===== config.mk =====
export PLATFORM = asap7
export DESIGN_NAME = apb_arbiter
export DESIGN_NICKNAME = d
export VERILOG_FILES = /design/src/rtl/apb_arbiter.sv
export SDC_FILE = /design/constraint.sdc
export NUM_CORES = 1
export LEC_CHECK = 0
export ABC_AREA = 0
export BUFFER_PORTS_ARGS = -buffer_cell BUFx3_ASAP7_75t_R
export CAP_MARGIN = 15
export CORE_AREA = 1 1 13.7 13.9
export CORNER = TC
export CTS_CLUSTER_SIZE = 28
export DETAILED_ROUTE_END_ITERATION = 7
export DIE_AREA = 0 0 14.7 14.9
export PLACE_DENSITY = 0.84
export SYNTH_ARGS = -nofsm -noshare
export SYNTH_HDL_FRONTEND = slang
export SYNTH_SLANG_ARGS = --single-unit

===== constraint.sdc =====
# times in ps, capacitances in fF
create_clock -name clk -period 270 [get_ports clk]
set_input_delay 27 -clock clk [delete_from_list [all_inputs] [get_ports clk]]
set_output_delay 27 -clock clk [all_outputs]
set_load 2 [all_outputs]

===== src/rtl/apb_arbiter.sv =====
// ============================================================================
// Module   : apb_arbiter
// Purpose  : Two-requester round-robin arbiter driving a single APB master
//            port (IDLE/SETUP/ACCESS, no wait states, registered outputs).
// Revision : 1.0 - initial release
// ============================================================================
`default_nettype none

module apb_arbiter #(
  parameter int ADDR_W = 8,
  parameter int DATA_W = 32
) (
  input  logic              clk,
  input  logic              rst_n,
  input  logic              req0,
  input  logic              req1,
  input  logic              wr0,
  input  logic              wr1,
  input  logic [ADDR_W-1:0] addr0,
  input  logic [ADDR_W-1:0] addr1,
  input  logic [DATA_W-1:0] wdata0,
  input  logic [DATA_W-1:0] wdata1,
  output logic              gnt0,
  output logic              gnt1,
  output logic              done0,
  output logic              done1,
  output logic [DATA_W-1:0] rdata0,
  output logic [DATA_W-1:0] rdata1,
  output logic [ADDR_W-1:0] paddr,
  output logic              pwrite,
  output logic              psel,
  output logic              penable,
  output logic [DATA_W-1:0] pwdata,
  input  logic [DATA_W-1:0] prdata
);

  typedef enum logic [1:0] {
    S_IDLE   = 2'd0,
    S_SETUP  = 2'd1,
    S_ACCESS = 2'd2
  } state_t;

  state_t              r_state;
  state_t              w_state_nxt;
  logic                w_grant;
  logic                w_complete;
  logic                w_elig0;
  logic                w_elig1;
  logic                w_any;
  logic                w_win;

  logic                r_last;
  logic                r_owner;
  logic                r_gnt0;
  logic                r_gnt1;
  logic                r_done0;
  logic                r_done1;
  logic [DATA_W-1:0]   r_rdata0;
  logic [DATA_W-1:0]   r_rdata1;
  logic [ADDR_W-1:0]   r_paddr;
  logic                r_pwrite;
  logic                r_psel;
  logic                r_penable;
  logic [DATA_W-1:0]   r_pwdata;

  // A requester still seeing its done pulse must not be re-granted this edge.
  assign w_elig0 = req0 & ~r_done0;
  assign w_elig1 = req1 & ~r_done1;
  assign w_any   = w_elig0 | w_elig1;
  assign w_win   = (w_elig0 & w_elig1) ? ~r_last : w_elig1;

  always_comb begin
    w_state_nxt = r_state;
    w_grant     = 1'b0;
    w_complete  = 1'b0;
    case (r_state)
      S_IDLE: begin
        if (w_any) begin
          w_state_nxt = S_SETUP;
          w_grant     = 1'b1;
        end
      end
      S_SETUP: begin
        w_state_nxt = S_ACCESS;
      end
      S_ACCESS: begin
        w_state_nxt = S_IDLE;
        w_complete  = 1'b1;
      end
      default: begin
        w_state_nxt = S_IDLE;
      end
    endcase
  end

  always_ff @(posedge clk or negedge rst_n) begin
    if (!rst_n) begin
      r_state <= S_IDLE;
    end else begin
      r_state <= w_state_nxt;
    end
  end

  always_ff @(posedge clk or negedge rst_n) begin
    if (!rst_n) begin
      r_last    <= 1'b1;
      r_owner   <= 1'b0;
      r_gnt0    <= 1'b0;
      r_gnt1    <= 1'b0;
      r_done0   <= 1'b0;
      r_done1   <= 1'b0;
      r_rdata0  <= '0;
      r_rdata1  <= '0;
      r_paddr   <= '0;
      r_pwrite  <= 1'b0;
      r_psel    <= 1'b0;
      r_penable <= 1'b0;
      r_pwdata  <= '0;
    end else begin
      r_done0 <= 1'b0;
      r_done1 <= 1'b0;
      if (w_grant) begin
        r_owner   <= w_win;
        r_last    <= w_win;
        r_paddr   <= w_win ? addr1  : addr0;
        r_pwrite  <= w_win ? wr1    : wr0;
        r_pwdata  <= w_win ? wdata1 : wdata0;
        r_psel    <= 1'b1;
        r_penable <= 1'b0;
        r_gnt0    <= ~w_win;
        r_gnt1    <= w_win;
      end else if (r_state == S_SETUP) begin
        r_penable <= 1'b1;
      end else if (w_complete) begin
        r_psel    <= 1'b0;
        r_penable <= 1'b0;
        r_gnt0    <= 1'b0;
        r_gnt1    <= 1'b0;
        r_done0   <= ~r_owner;
        r_done1   <= r_owner;
        if (!r_pwrite) begin
          if (r_owner) begin
            r_rdata1 <= prdata;
          end else begin
            r_rdata0 <= prdata;
          end
        end
      end
    end
  end

  assign gnt0    = r_gnt0;
  assign gnt1    = r_gnt1;
  assign done0   = r_done0;
  assign done1   = r_done1;
  assign rdata0  = r_rdata0;
  assign rdata1  = r_rdata1;
  assign paddr   = r_paddr;
  assign pwrite  = r_pwrite;
  assign psel    = r_psel;
  assign penable = r_penable;
  assign pwdata  = r_pwdata;

endmodule

`default_nettype wire


==> flow_summary.json, run 1 <==
{
  "status": "complete, no violations",
  "cts_tree": "done",
  "synth_seq_cells": 115,
  "placedCellCount": 959,
  "whs_path_depth": 4,
  "port_buffers": 228,
  "firstDrtPassIters": 4,
  "area_delta_synth_final_pct": 53.02,
  "worst_clock_skew_ps": 4.683,
  "maxSlewViolCount": 0,
  "cts_buffers": 17,
  "chipHeight_um": 14.90,
  "yosysUniqueCellTypes": 22,
  "clkSlewWorstSetupHoldPaths_ps": 14,
  "grt_pass1_vias": 6738,
  "drc": 0,
  "setup_viol": 0,
  "cts-resized-gates": 0,
  "core_area_sq_um": 160.4,
  "worstMarginPinSlew_ps": 158.0,
  "clk_path_buf_depth": 2,
  "clkLatencyLatePin_ps": 82,
  "leakage_nw": 91.41,
  "total_power_w": 0.003340,
  "nets": 1178,
  "slew_headroom": 0.5063,
  "io_pins": 229,
  "vias_per_cell": 5.935,
  "yosysSeqAreaShare": 0.5407,
  "synth.area.top_cells": "DFFASRHQNx1, OA21x2, OA22x2",
  "timing.fmax_mhz": 3850,
  "vias": 6920,
  "grt_first_pass_wirelength_um": 3279,
  "avgSynthCellArea_sq_um": 0.1501,
  "antennaDiodeCount": 0,
  "cts_hold_buf": 159,
  "dr.first_iter.drc_count": 157,
  "clock-sinks": 115,
  "hold_class": "input port to flop",
  "htree_levels": 4,
  "gp_congestion": 0.5586,
  "ant_nets": 0,
  "grt_max_degree": 59,
  "synth_top_area_frac": 0.5407,
  "hold_violations": 0,
  "syn_area_sq_um": 80.63,
  "grt.overflow.total": 0,
  "final_cells": 1166,
  "cp_max_fo": 23,
  "powerDensity_nw_per_um2": 27070,
  "synth_top_cell_by_area": "DFFASRHQNx1",
  "worstPathRequired_ps": 332,
  "drive_gt1_frac": 0.5672,
  "reg2reg_depth": 6,
  "drt_wl_total_um": 2088,
  "critPathKind": "flop to flop",
  "maxCapViolations": 0,
  "grt_usage": 0.1167,
  "drt-wirelength-per-cell_um": 1.791,
  "ir_drop_mv": 8.794,
  "dieArea_sq_um": 219.0,
  "end_kind": "flop",
  "root_buffer": "BUFx4",
  "dp_hpwl_um": 1368,
  "worstSetupStartpointType": "flop",
  "fin_setup_tns_ps": 0,
  "finalCritPeriodShare": 0.9620,
  "netlist_instances": 537,
  "dieWidth_um": 14.70,
  "ys.warnings.count": 1,
  "final.min_clock_period_ps": 259.7,
  "post_cts.repair.setup_buffers": 0,
  "rsz0062_at_grt": "no",
  "initial_utilization": 0.5028,
  "rows": 47,
  "nFillCells": 695,
  "worstPathArrival_ps": 322
}
-- worst max-delay path: stages (launching register included) --
cell and delay (ps):
DFFASRHQNx1 69, AND2x2 29, OAI21x1 21, INVx4 30, BUFx6f 36, OA22x2 29, BUFx2 18
-- synth_stat cells --
cell,number
BUFx12f,9
AOI22x1,1
OAI21x1,2
NAND2x1,65
BUFx2,9
OR3x1,1
AO21x1,45
TIEHIx1,1
BUFx6f,3
AND3x1,2
NOR2x1,2
INVx1,113
BUFx3,9
OR4x1,2
BUFx4f,1
OA22x2,41
INVx4,1
DFFASRHQNx1,115
AOI21x1,1
INVx2,2
AND2x2,47
OA21x2,65
-- power breakdown --
part           internal (W)  total, W  switching, W
logic              0.000997   0.00175      0.000757
clock network      0.000297  0.000522      0.000225
registers          0.000908   0.00106      0.000156
-- logic make-up after synthesis --
| logic type | synth area share |
|---|---|
| flops | 0.5407 |
| compound gates | 0.2114 |
| buf+inv | 0.1179 |
| simple gates | 0.1295 |
| other cells | 0.0005425 |
-- registers in the layout (all words and copies together) (netlist names) --
name / flops
paddr: 8
done0: 1
gnt0: 1
pwrite: 1
done1: 1
gnt1: 1
r_last: 1
psel: 1
r_owner: 1
rdata0: 32
r_state: 2
pwdata: 32
rdata1: 32
penable: 1
-- cells in the final DEF (no fill, tap or decap) --
| cell type | instances |
|---|---|
| DFFASRHQNx1 | 115 |
| INVx2 | 2 |
| OAI21x1 | 2 |
| NAND2x1 | 65 |
| AO21x1 | 45 |
| INVx3 | 5 |
| AND2x2 | 47 |
| TIEHIx1 | 115 |
| OR3x1 | 1 |
| BUFx2 | 177 |
| INVx5 | 2 |
| AND3x1 | 2 |
| BUFx4 | 1 |
| OR4x1 | 2 |
| BUFx3 | 237 |
| AOI21x1 | 1 |
| INVx4 | 6 |
| NOR2x1 | 2 |
| INVx1 | 113 |
| AOI22x1 | 1 |
| BUFx10 | 17 |
| BUFx6f | 8 |
| OA21x2 | 65 |
| OA22x2 | 41 |
-- worst paths after layout --
check / from / to / slack [ps]
worst min register to register: psel / psel / 59
min in group asynchronous: rst_n / pwrite / 12
max in group asynchronous: rst_n / r_last / 190
worst min-delay path: prdata[20] / rdata0[20] / 3
worst max-delay path: r_state[1] / pwdata[7] / 10
worst max register to register: r_state[1] / pwdata[7] / 10
-- metrics by stage --
stage	instance area [sq um]	setup WS [ps]	utilization	hold slack, ps
2_1_floorplan	85.61	38.83	-	0.3324
3_3_place_gp	105.9	36.31	0.6604	33.66
3_5_place_dp	105.9	29.89	0.6604	33.75
4_1_cts	122.1	15.39	0.7617	0.1303
5_1_grt	123.4	3.000	0.7694	0.07567
6_report	123.4	10.26	0.7694	3.382
-- metal layers --
metal / up-vias / GRT usage / routed length (um)
M1: 2608 / - / -
M2: 3601 / 0.2372 / 646
M3: 544 / 0.2398 / 1037
M4: 167 / 0.03767 / 244
M5: 0 / 0.05841 / 160
M6: 0 / 0 / 0
M7: - / 0 / 0
-- cell type report --
| type | count | area (sq um) | share of cell area |
|---|---|---|---|
| clock buffer | 19 | 3.645 | 0.02954 |
| clock inverter | 12 | 1.006 | 0.008154 |
| inverter | 116 | 5.147 | 0.04172 |
| multi-input combinational | 274 | 27.48 | 0.2228 |
| sequential | 115 | 43.59 | 0.3533 |
| tap | 94 | 2.741 | 0.02222 |
| tie | 115 | 5.030 | 0.04077 |
| timing repair buffer | 421 | 34.73 | 0.2815 |
(Power assumes the default switching activity.)
==> inputs of run 2 (changes only) <==
--- a/config.mk
+++ b/config.mk
@@ -14,6 +14,7 @@
 export DETAILED_ROUTE_END_ITERATION = 7
 export DIE_AREA = 0 0 14.7 14.9
 export PLACE_DENSITY = 0.84
+export SETUP_SLACK_MARGIN = 30.0
 export SYNTH_ARGS = -nofsm -noshare
 export SYNTH_HDL_FRONTEND = slang
 export SYNTH_SLANG_ARGS = --single-unit
==> run 2 against run 1 <==
Final cell count grew 0.51%. Critical path depth is the same. Count of clock-buffer cells in the layout unchanged. Maximum frequency increased by 10%. Non-clock buffer count rose by 5. Via count rose by 2.9%. Largest power group unchanged. Cell area rose by 0.95%.
==> flow_summary.json, run 2 (synthesized netlist as in run 1, its figures left out) <==
{
  "status": "complete, no violations",
  "dp_hpwl_um": 1368,
  "nFillCells": 661,
  "cp.buffers_inverters": 2,
  "final-seq-area_sq_um": 43.59,
  "drt-wirelength-per-cell_um": 1.888,
  "port_buffers": 228,
  "leakage_nw": 93.40,
  "drive_gt1_frac": 0.5705,
  "ir_drop_mv": 7.848,
  "firstDrtPassIters": 4,
  "antennaDiodeCount": 0,
  "switching_share": 0.3442,
  "root_buffer": "BUFx4",
  "maxSlewViolCount": 0,
  "nets": 1184,
  "p_int_w": 0.002146,
  "finalCoreUtilization": 0.7767,
  "drt_wl_total_um": 2213,
  "maxCapViolations": 0,
  "p_switching_w": 0.001126,
  "seq_power_share": 0.326,
  "grt_pass1_vias": 6757,
  "core_area_sq_um": 160.4,
  "grt_first_pass_wirelength_um": 3325,
  "setup_viol": 0,
  "drc": 0,
  "final.min_clock_period_ps": 235.9,
  "vias": 7122,
  "p_clk_frac": 0.159,
  "dieWidth_um": 14.70,
  "dr.first_iter.drc_count": 215,
  "initial_utilization": 0.5028,
  "critPathKind": "flop to flop",
  "grt_usage": 0.1190,
  "final_cells": 1172,
  "hold_violations": 0,
  "rsz0062_at_grt": "yes",
  "final_cell_mix": "BUFx3, BUFx2, DFFASRHQNx1, TIEHIx1, INVx1",
  "critPathTopFamily": "flip-flops",
  "clk_path_buf_depth": 2,
  "fin_setup_tns_ps": 0,
  "worstSetupStartpointType": "flop",
  "pwr-share-comb": 0.516,
  "cpMaxStageDelayCell": "DFFASRHQNx1",
  "cp_max_fo": 11,
  "finalCritPeriodShare": 0.8739,
  "dieArea_sq_um": 219.0,
  "clkSlewWorstSetupHoldPaths_ps": 15,
  "placedCellCount": 959,
  "chipHeight_um": 14.90,
  "wl_m4_um": 251,
  "end_kind": "flop",
  "clock-sinks": 115,
  "worst_clock_skew_ps": 4.245,
  "gp_congestion": 0.5586,
  "worstPathRequired_ps": 329,
  "cts_buffers": 17,
  "htree_levels": 4,
  "grt_max_degree": 59,
  "cp_cell_sequence": "AND2x2 -> OAI21x1 -> BUFx6f -> INVx2 -> OR3x1 -> AOI22x1",
  "slew_headroom": 0.5640,
  "grt.overflow.total": 0,
  "slowest_delay_ps": 66,
  "worstMarginPinSlew_ps": 139.5,
  "cts_tree": "done",
  "timing.fmax_mhz": 4238,
  "clkLatencyLatePin_ps": 81,
  "io_pins": 229,
  "vias_per_cell": 6.077,
  "area_delta_synth_final_pct": 54.47,
  "powerDensity_nw_per_um2": 26270,
  "multi_input_area_sq_um": 27.50,
  "rows": 47,
  "hold_class": "input port to flop",
  "wl_m2_um": 672,
  "mostFrequentLayoutCell": "BUFx3",
  "ant_nets": 0,
  "wl_m3_um": 1118,
  "worstPathArrival_ps": 295,
  "whs_ps": 3.024
}
[run 2: changes by cell type in the layout (fill, tap and decap cells not counted)]
cell / previous run / this run
BUFx6f: 8 / 11
AO21x2: 0 / 1
BUFx2: 177 / 174
INVx2: 2 / 3
BUFx5: 0 / 2
AO21x1: 45 / 44
BUFx12f: 0 / 2
BUFx4f: 0 / 1
[run 2: stage by stage]
step	total power, W	cell area, sq um	worst slack [ps]
after floorplan	0.002144	85.61	38.83
after global placement	0.002599	105.9	36.31
after detailed placement	0.002616	105.9	29.89
after CTS	0.003187	121.9	31.61
after global routing	0.003369	124.5	26.31
final	0.003272	124.5	34.05
[run 2: metal layers]
metal | vias to the layer above | GRT usage | part of all wire
M1 | 2620 | - | -
M2 | 3749 | 0.2374 | 0.30
M3 | 593 | 0.2441 | 0.51
M4 | 160 | 0.04006 | 0.11
M5 | 0 | 0.06343 | 0.077
M6 | 0 | 0 | 0
M7 | - | 0 | 0
[run 2: layout make-up]
type	count	area share
Multi-Input combinational cell	274	0.2208
Timing Repair inverter	1	0.0004683
Inverter	116	0.04133
Tap cell	94	0.02201
Clock inverter	12	0.008078
Sequential cell	115	0.3500
Timing Repair Buffer	426	0.2876
Clock buffer	19	0.02927
Tie cell	115	0.04039
[run 2: final timing paths]
kind	slack [ps]	cells past startpoint	endpoint	from
setup / recovery	34	6	penable	done1
max in group asynchronous	187	5	r_last	rst_n
setup reg to reg	34	6	penable	done1
hold / removal	3	4	rdata1[16]	prdata[16]
hold reg to reg	60	1	psel	psel
min in group asynchronous	15	5	pwrite	rst_n
[run 2: repair_timing]
item / CTS / global route
hold buffers: 156 / 17
gates cloned: 0 / 3
pin swaps: 0 / 1
setup buffers: 0 / 6
endpoints found under the hold margin: 137 / 26
setup endpoints to repair: 13 / 71
resized for setup: 2 / 13
[run 2: worst min-delay path, stage by stage]
cell,delay [ps]
BUFx2,15
BUFx3,16
BUFx2,18
OA21x2,23
[run 2: power groups by stage]
stage                     clock network (W)  registers, W  logic (W)
after global placement                    0       0.00107    0.00153
after floorplan                           0       0.00105    0.00109
after CTS                          0.000524       0.00106    0.00160
after global routing               0.000542       0.00108    0.00175
after detailed placement                  0       0.00107    0.00155
final                              0.000520       0.00107    0.00169
